## src/rtl/reset_sequencer_if.sv

```systemverilog
// reset_sequencer_if: register-file / PHY signal bundle for the reset sequencer.
// slave modport is the sequencer side, master is the register-file/PHY side.
interface reset_sequencer_if #(
  parameter int ALERT_W = 16
);
  logic [7:0]         iTRANSMIT;
  logic               iTRANSMIT_WE;
  logic [ALERT_W-1:0] iAlert;
  logic [ALERT_W-1:0] iAlert_Clr;
  logic [7:0]         iRECEIVE_DETECT;
  logic [7:0]         iRECEIVE_BYTE_COUNT;
  logic               iPHY_Done;
  logic [7:0]         oTRANSMIT;
  logic [ALERT_W-1:0] ALERT;
  logic [7:0]         oRECEIVE_DETECT;
  logic [7:0]         oRECEIVE_BYTE_COUNT;
  logic               oPHY_Tx_Req;
  logic [2:0]         oPHY_Tx_Type;
  logic               PHY_Stop_Attempting_Reset;
  logic               oBusy;
  modport slave (
    input  iTRANSMIT, iTRANSMIT_WE, iAlert, iAlert_Clr, iRECEIVE_DETECT, iRECEIVE_BYTE_COUNT, iPHY_Done,
    output oTRANSMIT, ALERT, oRECEIVE_DETECT, oRECEIVE_BYTE_COUNT, oPHY_Tx_Req, oPHY_Tx_Type,
           PHY_Stop_Attempting_Reset, oBusy
  );
  modport master (
    output iTRANSMIT, iTRANSMIT_WE, iAlert, iAlert_Clr, iRECEIVE_DETECT, iRECEIVE_BYTE_COUNT, iPHY_Done,
    input  oTRANSMIT, ALERT, oRECEIVE_DETECT, oRECEIVE_BYTE_COUNT, oPHY_Tx_Req, oPHY_Tx_Type,
           PHY_Stop_Attempting_Reset, oBusy
  );
endinterface

```

## src/rtl/reset_sequencer.sv

```systemverilog
// reset_sequencer: drives Hard/Cable Reset signalling on the PHY with timeout and retries.
// Ports: CLK (rising edge), reset (async, active high), bus (reset_sequencer_if.slave):
//   TRANSMIT write strobe/value in, PHY send request/type out, PHY done in,
//   ALERT = iAlert | sticky status bits, receive registers masked while holding off.
module reset_sequencer #(
  parameter int TIMEOUT_CYC = 32,
  parameter int MAX_RETRIES = 3,
  parameter int RX_HOLD     = 4,
  parameter int ALERT_W     = 16
) (
  input logic CLK,
  input logic reset,
  reset_sequencer_if.slave bus
);
  typedef enum logic [2:0] {IDLE, SEND, WAIT, SUCCESS, FAIL, HOLD} state_t;
  localparam int TMAX = TIMEOUT_CYC > RX_HOLD ? TIMEOUT_CYC : RX_HOLD;
  localparam int TW = TMAX > 1 ? $clog2(TMAX) : 1;
  localparam logic [TW-1:0] TIMEOUT_LAST = TW'(TIMEOUT_CYC - 1);
  localparam logic [TW-1:0] HOLD_LAST = TW'(RX_HOLD - 1);
  localparam logic [1:0] MAX_R = 2'(MAX_RETRIES);
  state_t state, nextState;
  logic [TW-1:0] timer, nextTimer;
  logic [1:0] attempt, nextAttempt, limit, nextLimit;
  logic [2:0] txType, nextType;
  logic [ALERT_W-1:0] sticky, nextSticky, setBits;
  logic isResetType, hold;
  assign isResetType = bus.iTRANSMIT[2:0] == 3'b101 || bus.iTRANSMIT[2:0] == 3'b110;
  always_ff @(posedge CLK or posedge reset)
    if (reset) begin
      state   <= IDLE;
      timer   <= '0;
      attempt <= '0;
      limit   <= '0;
      txType  <= '0;
      sticky  <= '0;
    end else begin
      state   <= nextState;
      timer   <= nextTimer;
      attempt <= nextAttempt;
      limit   <= nextLimit;
      txType  <= nextType;
      sticky  <= nextSticky;
    end
  always_comb begin
    nextState = state;
    nextTimer = timer;
    nextAttempt = attempt;
    nextLimit = limit;
    nextType = txType;
    setBits = '0;
    setBits[5] = bus.iTRANSMIT_WE && state != IDLE;
    case (state)
      IDLE:
        if (bus.iTRANSMIT_WE && isResetType) begin
          nextType = bus.iTRANSMIT[2:0];
          nextLimit = bus.iTRANSMIT[5:4] > MAX_R ? MAX_R : bus.iTRANSMIT[5:4];
          nextAttempt = '0;
          nextState = SEND;
        end
      SEND: begin
        nextTimer = '0;
        nextState = WAIT;
      end
      WAIT:
        if (bus.iPHY_Done) nextState = SUCCESS;
        else if (timer == TIMEOUT_LAST) begin
          nextState = attempt < limit ? SEND : FAIL;
          nextAttempt = attempt < limit ? attempt + 2'd1 : attempt;
        end else nextTimer = timer + 1'b1;
      SUCCESS: begin
        setBits[6] = 1'b1;
        nextTimer = '0;
        nextState = HOLD;
      end
      FAIL: begin
        setBits[4] = 1'b1;
        nextTimer = '0;
        nextState = HOLD;
      end
      HOLD:
        if (timer == HOLD_LAST) nextState = IDLE;
        else nextTimer = timer + 1'b1;
      default: nextState = IDLE;
    endcase
    // set is applied after the clear so a same-cycle set survives
    nextSticky = (sticky & ~bus.iAlert_Clr) | setBits;
  end
  assign hold = state == HOLD;
  assign bus.oBusy = state != IDLE;
  assign bus.oPHY_Tx_Req = state == SEND;
  assign bus.PHY_Stop_Attempting_Reset = state == FAIL;
  assign bus.oPHY_Tx_Type = txType;
  assign bus.ALERT = bus.iAlert | sticky;
  assign bus.oTRANSMIT = hold ? '0 : bus.iTRANSMIT;
  assign bus.oRECEIVE_DETECT = hold ? '0 : bus.iRECEIVE_DETECT;
  assign bus.oRECEIVE_BYTE_COUNT = hold ? '0 : bus.iRECEIVE_BYTE_COUNT;
endmodule

```

## src/flat_wrapper.sv

```systemverilog
// flat-port wrapper written by rule: the top's interface ports become plain ports
module reset_sequencer_flat 
#(
  parameter int TIMEOUT_CYC = 32,
  parameter int MAX_RETRIES = 3,
  parameter int RX_HOLD     = 4,
  parameter int ALERT_W     = 16
)
  (CLK, reset, bus_iTRANSMIT, bus_iTRANSMIT_WE, bus_iAlert, bus_iAlert_Clr, bus_iRECEIVE_DETECT, bus_iRECEIVE_BYTE_COUNT, bus_iPHY_Done, bus_oTRANSMIT, bus_ALERT, bus_oRECEIVE_DETECT, bus_oRECEIVE_BYTE_COUNT, bus_oPHY_Tx_Req, bus_oPHY_Tx_Type, bus_PHY_Stop_Attempting_Reset, bus_oBusy);
  reset_sequencer_if #(.ALERT_W(ALERT_W)) bus_i ();
  input logic CLK;
  input logic reset;
  input wire logic [$bits(bus_i.iTRANSMIT)-1:0] bus_iTRANSMIT;
  input wire logic [$bits(bus_i.iTRANSMIT_WE)-1:0] bus_iTRANSMIT_WE;
  input wire logic [$bits(bus_i.iAlert)-1:0] bus_iAlert;
  input wire logic [$bits(bus_i.iAlert_Clr)-1:0] bus_iAlert_Clr;
  input wire logic [$bits(bus_i.iRECEIVE_DETECT)-1:0] bus_iRECEIVE_DETECT;
  input wire logic [$bits(bus_i.iRECEIVE_BYTE_COUNT)-1:0] bus_iRECEIVE_BYTE_COUNT;
  input wire logic [$bits(bus_i.iPHY_Done)-1:0] bus_iPHY_Done;
  output wire logic [$bits(bus_i.oTRANSMIT)-1:0] bus_oTRANSMIT;
  output wire logic [$bits(bus_i.ALERT)-1:0] bus_ALERT;
  output wire logic [$bits(bus_i.oRECEIVE_DETECT)-1:0] bus_oRECEIVE_DETECT;
  output wire logic [$bits(bus_i.oRECEIVE_BYTE_COUNT)-1:0] bus_oRECEIVE_BYTE_COUNT;
  output wire logic [$bits(bus_i.oPHY_Tx_Req)-1:0] bus_oPHY_Tx_Req;
  output wire logic [$bits(bus_i.oPHY_Tx_Type)-1:0] bus_oPHY_Tx_Type;
  output wire logic [$bits(bus_i.PHY_Stop_Attempting_Reset)-1:0] bus_PHY_Stop_Attempting_Reset;
  output wire logic [$bits(bus_i.oBusy)-1:0] bus_oBusy;
  assign bus_i.iTRANSMIT = bus_iTRANSMIT;
  assign bus_i.iTRANSMIT_WE = bus_iTRANSMIT_WE;
  assign bus_i.iAlert = bus_iAlert;
  assign bus_i.iAlert_Clr = bus_iAlert_Clr;
  assign bus_i.iRECEIVE_DETECT = bus_iRECEIVE_DETECT;
  assign bus_i.iRECEIVE_BYTE_COUNT = bus_iRECEIVE_BYTE_COUNT;
  assign bus_i.iPHY_Done = bus_iPHY_Done;
  assign bus_oTRANSMIT = bus_i.oTRANSMIT;
  assign bus_ALERT = bus_i.ALERT;
  assign bus_oRECEIVE_DETECT = bus_i.oRECEIVE_DETECT;
  assign bus_oRECEIVE_BYTE_COUNT = bus_i.oRECEIVE_BYTE_COUNT;
  assign bus_oPHY_Tx_Req = bus_i.oPHY_Tx_Req;
  assign bus_oPHY_Tx_Type = bus_i.oPHY_Tx_Type;
  assign bus_PHY_Stop_Attempting_Reset = bus_i.PHY_Stop_Attempting_Reset;
  assign bus_oBusy = bus_i.oBusy;
  reset_sequencer #(.TIMEOUT_CYC(TIMEOUT_CYC), .MAX_RETRIES(MAX_RETRIES), .RX_HOLD(RX_HOLD), .ALERT_W(ALERT_W)) u_core (.CLK(CLK), .reset(reset), .bus(bus_i));
endmodule
```

## config.mk

```make
export PLATFORM = ihp-sg13g2
export DESIGN_NAME = reset_sequencer_flat
export DESIGN_NICKNAME = d
export VERILOG_FILES = /design/src/rtl/reset_sequencer_if.sv /design/src/rtl/reset_sequencer.sv /design/src/flat_wrapper.sv
export SDC_FILE = /design/constraint.sdc
export NUM_CORES = 1
export LEC_CHECK = 0
export BUFFER_PORTS_ARGS = -buffer_cell sg13g2_buf_1
export CAP_MARGIN = 10
export CELL_PAD_IN_SITES_DETAIL_PLACEMENT = 0
export CELL_PAD_IN_SITES_GLOBAL_PLACEMENT = 1
export CORE_UTILIZATION = 33
export DETAILED_ROUTE_END_ITERATION = 10
export HOLD_SLACK_MARGIN = 0.15
export PLACE_DENSITY_LB_ADDON = 0.15
export SYNTH_ARGS = -nofsm -noshare
export SYNTH_HDL_FRONTEND = slang
export SYNTH_SLANG_ARGS = --single-unit
```

## constraint.sdc

```tcl
create_clock -name CLK -period 1.3 [get_ports CLK]
set_input_delay 0.39 -clock CLK [delete_from_list [all_inputs] [get_ports CLK]]
set_output_delay 0.39 -clock CLK [all_outputs]
set_load 0.005 [all_outputs]
```

==> out/qor.yml, run 1 <==
critical_path:
  critPathTopFamily: "simple AND/OR/NAND/NOR gates"
  cpPeakStageDelay_ns: 0.18
  path_buf_inv: 3
  rr_startpoint: "u_core.timer[0]"
  worstSetupPathType: "register to output port"
  crit_chain: "nor2b_2, nand2_2, buf_8, buf_8, and2_1, buf_2"
  cp-end-kind: "output port"
  worst-r2r-setup-slack_ns: 0.16
  cpMostUsedCell: "buf_8"
  startpoint_type: "register"
  critPathSlowestCell: "dfrbpq_1"
  worst_ep_required_time_ns: 0.91
  critical_path_arrival_ns: 0.91
  r2r_end: "u_core.timer[2]"
  rr_worst_depth: 5
  crit_fanout: 6
routing:
  first_pass_iters: 4
  wl_um: 7090
  wl_per_cell_um: 22.7
  via_count: 1528
  drcViolationCount: 0
  wl_metal3_um: 2690
  drtAntennaViolNets: 0
  top_layer: "Metal4"
  wl_metal4_um: 3
  wl_metal2_um: 4400
  vias_per_cell: 4.88
  drt_iter0_markers: 58
flow_run:
  drv_cap: 0
global_routing:
  grt_max_degree: 9
  grt_pass1_vias: 1527
  grt_antenna_before_repair: 0
  grtUsageTotal: 0.0569
  grt_pass1_wl_um: 10200
  grt-ovfl-total: 0
clock_tree:
  cts_buffers: 9
  htreeDepth: 3
  tritoncts: "done"
  clk_latency_ns: 0.22
  hold_buffers: 0
  root_buffer: "buf_4"
  clock-sinks: 31
  clk_pin_slew_ns: 0.04
  clock_path_buffers: 2
yosys:
  synth_cells: 182
  synthDistinctLibCells: 26
  avgSynthCellArea_um2: 16.2
  synth_common_cells: "31 x dfrbpq_1, 23 x and2_1, 18 x o21ai_1"
  synth_most_common_cell: "dfrbpq_1"
  synthTopCellsByArea: "dfrbpq_1 51%, and2_1 7.1%, o21ai_1 5.5%"
  synth_top_cell_area_share: 0.514
  seq_area_frac_synth: 0.514
  synth_area_leader_cell: "dfrbpq_1"
  ys.flop_type: "dfrbpq_1"
  synth_warnings: 1
  syn-cell-area_mm2: 0.00295
  synth_seq_cells: 31
  syn_nets: 242
sta:
  setup_viol: 0
  hold_viol_final: 0
  finClkSkew_ns: 0.00613
  drv_fanout: 0
  period_share: 0.999
  drv_slew: 0
  worstMarginPinSlew_ns: 0.248
  fmax_ghz: 0.770
  finalWorstSetupSlack_ns: 0.000758
  min_period_ns: 1.30
  max-slew-margin-rel: 0.901
  rsz0062_at_grt: "true"
finish:
  utilization: 0.473
  antenna_cells: 0
  area_delta_synth_final_pct: 36.8
  drive_above_1_share: 0.118
  fin_nets: 374
power_and_ir_drop:
  leakage_nw: 299
  ir_drop_mv: 5.65
  p_per_area_mw_per_mm2: 765
min_path:
  min_to: "u_core.sticky[9]"
  whs_path_depth: 1
  hold_class: "register to register"
  hp-start: "u_core.sticky[9]"
floorplanning:
  rows: 24
  die_w_um: 130
  start_util: 0.346
  core_area_mm2: 0.00853
  tapCellCount: 0
  die_h_um: 130
  die-area_mm2: 0.0168
  io_pins: 106
status:
  status: "complete, no violations"
placement:
  port_buffers: 105
  gp_congestion: 0.444
  dpl_worst_slack_ns: 0.0817
  dp_hpwl_um: 6050
## cells in the final DEF (no fill, tap or decap), drive strengths merged
| master | count |
|---|---|
| a21oi | 8 |
| a22oi | 3 |
| and2 | 23 |
| and3 | 1 |
| buf | 138 |
| dfrbpq | 31 |
| inv | 10 |
| mux2 | 4 |
| nand2 | 4 |
| nand2b | 12 |
| nand3 | 4 |
| nand3b | 3 |
| nand4 | 2 |
| nor2 | 14 |
| nor2b | 17 |
| nor3 | 2 |
| o21ai | 18 |
| or2 | 16 |
| or3 | 1 |
| or4 | 1 |
| xor2 | 1 |
## through the flow
| stage | area, um^2 | hold slack, ns | cells | TNS [ns] | total power [mW] |
|---|---|---|---|---|---|
| after floorplan | 2950 | 0.252 | 182 | 0 | 2.26 |
| after global placement | 3760 | 0.262 | 299 | 0 | 2.56 |
| after detailed placement | 3760 | 0.264 | 299 | 0 | 2.55 |
| after CTS | 3930 | 0.273 | 311 | -0.163 | 3.04 |
| after global routing | 4040 | 0.262 | 313 | -1.21 | 3.27 |
| final | 4040 | 0.271 | 313 | 0 | 3.09 |
## routing by layer
layer	up-vias	GRT usage
Metal4	0	0
Metal5	-	0
Metal1	882	-
Metal2	644	0.152
Metal3	2	0.0835
## area by class of cell
cell class,count,area [um^2]
clock buffers,9,131
clock inverters,1,5.44
fillers,529,4500
inverters,9,54.4
multi-input cells,134,1280
flip-flops and latches,31,1520
repair buffers,129,1040
## how the worst max path moves through the flow
stage / start / endpoint / slack (ns) / cells after the start
2_1_floorplan: bus_iTRANSMIT[1] / u_core.attempt[0] / 0.16 / 6
3_3_place_gp: bus_iTRANSMIT[0] / u_core.attempt[0] / 0.09 / 6
3_5_place_dp: bus_iTRANSMIT[0] / u_core.attempt[0] / 0.08 / 6
4_1_cts: u_core.state[2] / bus_oRECEIVE_DETECT[3] / -0.02 / 6
5_1_grt: u_core.state[2] / bus_oRECEIVE_DETECT[3] / -0.07 / 6
6_report: u_core.state[2] / bus_oTRANSMIT[3] / 0.0008 / 6
## worst register-to-register path, stage delays in order (launching register included)
cell and delay (ns):
dfrbpq_1 0.23, nand3b_1 0.16, or4_1 0.24, a22oi_1 0.21, o21ai_1 0.12, o21ai_1 0.05
## repair_timing
item,in CTS,in global routing
endpoints found under the setup margin,19,20
gates resized for setup,5,22
endpoints found under the hold margin,0,0
pin swaps,0,8
setup buffers,3,2
## state kept, by name, summed over array words and instances, names as in the netlist
signal and flops:
u_core.bus.oPHY_Tx_Type 3, u_core.limit 2, u_core.sticky 16, u_core.attempt 2
u_core.state 3, u_core.timer 5
## power by group
part | switching [mW] | total [mW] | internal, mW
combinational | 0.433 | 0.902 | 0.469
sequential | 0.114 | 1.72 | 1.60
clock | 0.214 | 0.468 | 0.254
total | 0.761 | 3.09 | 2.33
## logic make-up (layout without fill, tap and decap cells)
family / after synthesis / count (layout) / synth area share
buffers and inverters: 17 / 148 / 0.0572
DFF: 31 / 31 / 0.514
xor gates and xnor gates: 1 / 1 / 0.00492
muxes: 4 / 4 / 0.0246
and+or+nand+nor: 100 / 100 / 0.308
AOI/OAI and AO/OA: 29 / 29 / 0.0909
Power figures use the tool's default switching activity.
==> run 2, diff against run 1 <==
--- a/config.mk
+++ b/config.mk
@@ -9,6 +9,7 @@
 export CAP_MARGIN = 10
 export CELL_PAD_IN_SITES_DETAIL_PLACEMENT = 0
 export CELL_PAD_IN_SITES_GLOBAL_PLACEMENT = 1
+export CORE_MARGIN = 24
 export CORE_UTILIZATION = 33
 export DETAILED_ROUTE_END_ITERATION = 10
 export HOLD_SLACK_MARGIN = 0.15
==> run 2 against run 1 <==
  * Sequential share of layout area grew 0.92 points
  * Global-route usage shrank 0.31 points
  * Flip-flop and latch count is the same
  * Cell count shrank 0.64%
  * Clock skew shrank 0.00092 ns
  * Clock power grew 2%
  * Die area grew 21%
  * First-iteration DRC count shrank 52%
==> out/qor.yml, run 2 (synthesis gave the netlist of run 1 again) <==
status:
  status: "complete, no violations"
floorplanning:
  io_pins: 106
  die-area_mm2: 0.0203
  start_util: 0.344
  core_area_mm2: 0.00858
  tapCellCount: 0
  die_h_um: 143
  rows: 24
  die_w_um: 143
finish:
  multi_input_area_mm2: 0.00128
  area_delta_synth_final_pct: 33.5
  ff_latch_area_mm2: 0.00152
  fin_nets: 372
  largest_reg_flops: 16
  reg_top3: "u_core.sticky (16), u_core.timer (5)"
  n_fill_cell: 567
  layout_common_cells: "123 x buf_1, 29 x dfrbpq_1, 23 x and2_1, 18 x o21ai_1"
  drive_above_1_share: 0.0707
  layout_commonest_cell: "buf_1"
  regMostFlops: "u_core.sticky"
  antenna_cells: 0
routing:
  vias_per_cell: 4.93
  first_pass_iters: 4
  wl_per_cell_um: 24.9
  drcViolationCount: 0
  wl_um: 7740
  drt_iter0_markers: 28
  drtAntennaViolNets: 0
  via_count: 1534
clock_tree:
  clk_pin_slew_ns: 0.04
  htreeDepth: 3
  cts_buffers: 9
  hold_buffers: 0
  tritoncts: "done"
  clock_path_buffers: 2
  root_buffer: "buf_4"
  clk_latency_ns: 0.22
  clock-sinks: 31
sta:
  rsz0062_at_grt: "true"
  setup_viol: 0
  hold_viol_final: 0
  drv_fanout: 0
  drv_slew: 0
  max-slew-margin-rel: 0.899
  finClkSkew_ns: 0.00522
  period_share: 0.973
  tns_ns: 0
  min_period_ns: 1.26
  worstMarginPinSlew_ns: 0.252
  fmax_ghz: 0.791
critical_path:
  cp-end-kind: "output port"
  crit_fanout: 6
  worst_ep_required_time_ns: 0.91
  worstSetupPathType: "register to output port"
  critical_path_arrival_ns: 0.87
  cpPeakStageDelay_ns: 0.18
  critPathSlowestCell: "dfrbpq_1"
  startpoint_type: "register"
  crit_chain: "nor2b_2, nand2_2, buf_2, and2_1, buf_1"
placement:
  dp_hpwl_um: 6720
  port_buffers: 105
  gp_congestion: 0.517
global_routing:
  grt-ovfl-total: 0
  grtUsageTotal: 0.0537
  grt_max_degree: 9
  grt_pass1_wl_um: 11600
  grt_pass1_vias: 1669
  grt_antenna_before_repair: 0
flow_run:
  drv_cap: 0
power_and_ir_drop:
  total_power_mw: 3.04
  p_per_area_mw_per_mm2: 770
  ir_drop_mv: 5.19
  leakage_nw: 300
min_path:
  hold_class: "register to register"
run 2: cell count changes in the layout (fill, tap and decap cells not counted), sizes merged:
cell / delta
buf: -2
run 2: path summary, 6_finish.rpt:
check,from,to,slack [ns],cells past startpoint
min reg2reg,u_core.sticky[11],u_core.sticky[11],0.27,1
max,u_core.state[2],bus_oRECEIVE_DETECT[3],0.04,5
max in group asynchronous,reset,u_core.attempt[1],0.50,3
min,u_core.sticky[11],u_core.sticky[11],0.27,1
min in group asynchronous,reset,u_core.sticky[1],0.50,2
max reg2reg,u_core.state[2],u_core.timer[2],0.17,8
run 2: area by class of cell:
class,count,share of cell area
multi-input cells,134,0.325
clock buffers,9,0.0331
flip-flops and latches,31,0.386
repair buffers,127,0.240
clock inverters,1,0.00138
inverters,9,0.0143
run 2: routing by layer:
layer	vias up	routed length (um)	track usage
Metal1	877	-	-
Metal4	0	27	0
Metal2	647	5020	0.153
Metal5	-	0	0
Metal3	10	2690	0.0718
run 2: report_power, final:
| group | switching (mW) | total, mW | internal (mW) |
|---|---|---|---|
| Sequential | 0.104 | 1.71 | 1.60 |
| Combinational | 0.430 | 0.852 | 0.422 |
| Clock | 0.223 | 0.478 | 0.255 |
run 2: critical path, delay by kind of cell (launching register included):
family	cells	cell delay, ns
buf+inv	2	0.20
flops	1	0.18
simple gates	3	0.28
run 2: repair_timing:
item / in CTS / in global routing
pin swaps: 1 / 0
gates resized for setup: 6 / 6
endpoints found under the setup margin: 24 / 27
cloned: 0 / 0
setup buffers: 3 / 0
run 2: per-stage QoR:
step                      instances  hold WS, ns  worst slack [ns]  utilization  area [um^2]
after global routing            311        0.255           -0.0715        0.459         3940
after floorplan                 182        0.252             0.155            -         2950
after CTS                       311        0.271           0.00531        0.456         3920
after global placement          298        0.263            0.0849        0.436         3740
final                           311        0.271            0.0352        0.459         3940
after detailed placement        298        0.264            0.0517        0.436         3740
==> run 3, diff against run 2 <==
--- a/config.mk
+++ b/config.mk
@@ -13,7 +13,7 @@
 export CORE_UTILIZATION = 33
 export DETAILED_ROUTE_END_ITERATION = 10
 export HOLD_SLACK_MARGIN = 0.15
-export PLACE_DENSITY_LB_ADDON = 0.15
+export PLACE_DENSITY_LB_ADDON = 0.1
 export SYNTH_ARGS = -nofsm -noshare
 export SYNTH_HDL_FRONTEND = slang
 export SYNTH_SLANG_ARGS = --single-unit
==> run 3 against run 2 <==
  * Register-to-register slack barely moved
  * Count of clock-buffer cells in the layout did not move
  * Via count fell by 0.85%
  * Sequential power barely moved
  * Non-clock buffer count rose by 4
  * Clock skew barely moved
  * Cell area rose by 1.5%
  * Die area did not move
  * First-iteration DRC count rose by 75%
  * Cell count rose by 1.3%
  * Combinational power rose by 4.8%
  * Worst hold slack barely moved
  * Largest power group unchanged
==> out/qor.yml, run 3 (synthesis gave the netlist of run 1 again) <==
critical_path:
  cp-end-kind: "output port"
  critical_path_arrival_ns: 0.88
  critPathSlowestCell: "dfrbpq_2"
  crit_start: "u_core.state[2]"
  crit_fanout: 8
  cpPeakStageDelay_ns: 0.19
  critPathTopFamily: "simple AND/OR/NAND/NOR gates"
  rr_startpoint: "u_core.timer[0]"
  path_buf_inv: 2
  worstSetupPathType: "register to output port"
  worst_ep_required_time_ns: 0.91
  startpoint_type: "register"
  crit_chain: "nor2b_2, nand2_2, buf_4, and2_1, buf_1"
routing:
  wl_per_cell_um: 24.4
  vias_per_cell: 4.83
  via_count: 1521
  drt_iter0_markers: 49
  drcViolationCount: 0
  wl_um: 7690
  drtAntennaViolNets: 0
  first_pass_iters: 4
power_and_ir_drop:
  ir_drop_mv: 5.27
  power_frac_seq: 0.556
  pwr-share-clk: 0.154
  total_power_mw: 3.08
  p_per_area_mw_per_mm2: 769
  sw_frac_of_total: 0.247
  power.internal_mw: 2.32
  leakage_nw: 299
  p_switching_mw: 0.759
  p_comb_frac: 0.290
finish:
  layout_common_cells: "113 x buf_1, 28 x dfrbpq_1, 23 x and2_1, 18 x o21ai_1"
  utilization: 0.466
  largest_reg_flops: 16
  ff_latch_area_mm2: 0.00152
  area_delta_synth_final_pct: 35.5
  layout_commonest_cell: "buf_1"
  regMostFlops: "u_core.sticky"
  antenna_cells: 0
  fin_cells: 315
  fin_nets: 376
  multi_input_area_mm2: 0.00128
  n_fill_cell: 551
  reg_top3: "u_core.sticky (16), u_core.timer (5)"
  drive_above_1_share: 0.114
placement:
  dp_cells: 298
  port_buffers: 105
  dp_hpwl_um: 6610
  dpl_worst_slack_ns: 0.0571
  gp_congestion: 0.511
global_routing:
  grt_max_degree: 9
  grt_pass1_wl_um: 11200
  grt-ovfl-total: 0
  grtUsageTotal: 0.0527
  grt_pass1_vias: 1591
  grt_antenna_before_repair: 0
sta:
  drv_slew: 0
  drv_fanout: 0
  worstMarginPinSlew_ns: 0.217
  hold_viol_final: 0
  min_period_ns: 1.27
  period_share: 0.978
  finClkSkew_ns: 0.00561
  max-slew-margin-rel: 0.913
  rsz0062_at_grt: "true"
  finalWorstSetupSlack_ns: 0.0285
  setup_viol: 0
  fmax_ghz: 0.786
  tns_ns: 0
floorplanning:
  start_util: 0.344
  die_h_um: 143
  core_area_mm2: 0.00858
  tapCellCount: 0
  die_w_um: 143
  rows: 24
  io_pins: 106
  die-area_mm2: 0.0203
clock_tree:
  clock_path_buffers: 2
  htreeDepth: 3
  cts_buffers: 9
  clock-sinks: 31
  clk_latency_ns: 0.22
  hold_buffers: 0
  root_buffer: "buf_4"
  clk_pin_slew_ns: 0.04
  tritoncts: "done"
status:
  status: "complete, no violations"
flow_run:
  drv_cap: 0
min_path:
  hp-start: "u_core.sticky[13]"
  hold_class: "register to register"
==> run 3: changes by cell type in the layout (fill, tap and decap cells not counted) <==
cell / delta
buf_2: +15
buf_1: -10
dfrbpq_2: +1
inv_2: -1
buf_4: -2
dfrbpq_1: -1
inv_1: +1
buf_8: +1
==> run 3: worst paths after layout <==
check / to / slack (ns) / depth (start not counted)
max in group asynchronous: u_core.limit[1] / 0.55 / 3
max: bus_oRECEIVE_DETECT[6] / 0.03 / 5
min in group asynchronous: u_core.sticky[3] / 0.46 / 2
min reg2reg: u_core.sticky[13] / 0.27 / 1
max reg2reg: u_core.attempt[0] / 0.16 / 6
min: u_core.sticky[13] / 0.27 / 1
==> run 3: area by class of cell <==
type	instances	area share
clock buffers	9	0.0327
clock inverters	1	0.00136
inverters	9	0.0136
multi-input cells	134	0.320
flip-flops and latches	31	0.381
repair buffers	131	0.251
==> run 3: metal layers <==
layer	track usage	up-vias	wire length, um
Metal2	0.149	617	4830
Metal5	0	-	27
Metal3	0.0715	17	2750
Metal4	0	3	81
Metal1	-	884	-
==> run 3: stage by stage <==
step	hold WS, ns	instance area, um^2
floorplan	0.252	2950
global placement	0.262	3740
detailed placement	0.264	3740
CTS	0.265	3920
global route	0.252	4000
finish	0.271	4000
==> run 3: repair_timing <==
item | CTS | global route
pin swaps | 0 | 10
resized for setup | 11 | 14
setup buffers | 1 | 6
endpoints found under the setup margin | 25 | 25
==> run 3: power groups by stage <==
stage	Combinational (mW)	Sequential (mW)	Clock (mW)
after floorplan	0.575	1.68	0
after global placement	0.801	1.74	0
after detailed placement	0.806	1.74	0
after CTS	0.838	1.74	0.492
after global routing	1.02	1.74	0.535
final	0.893	1.71	0.472
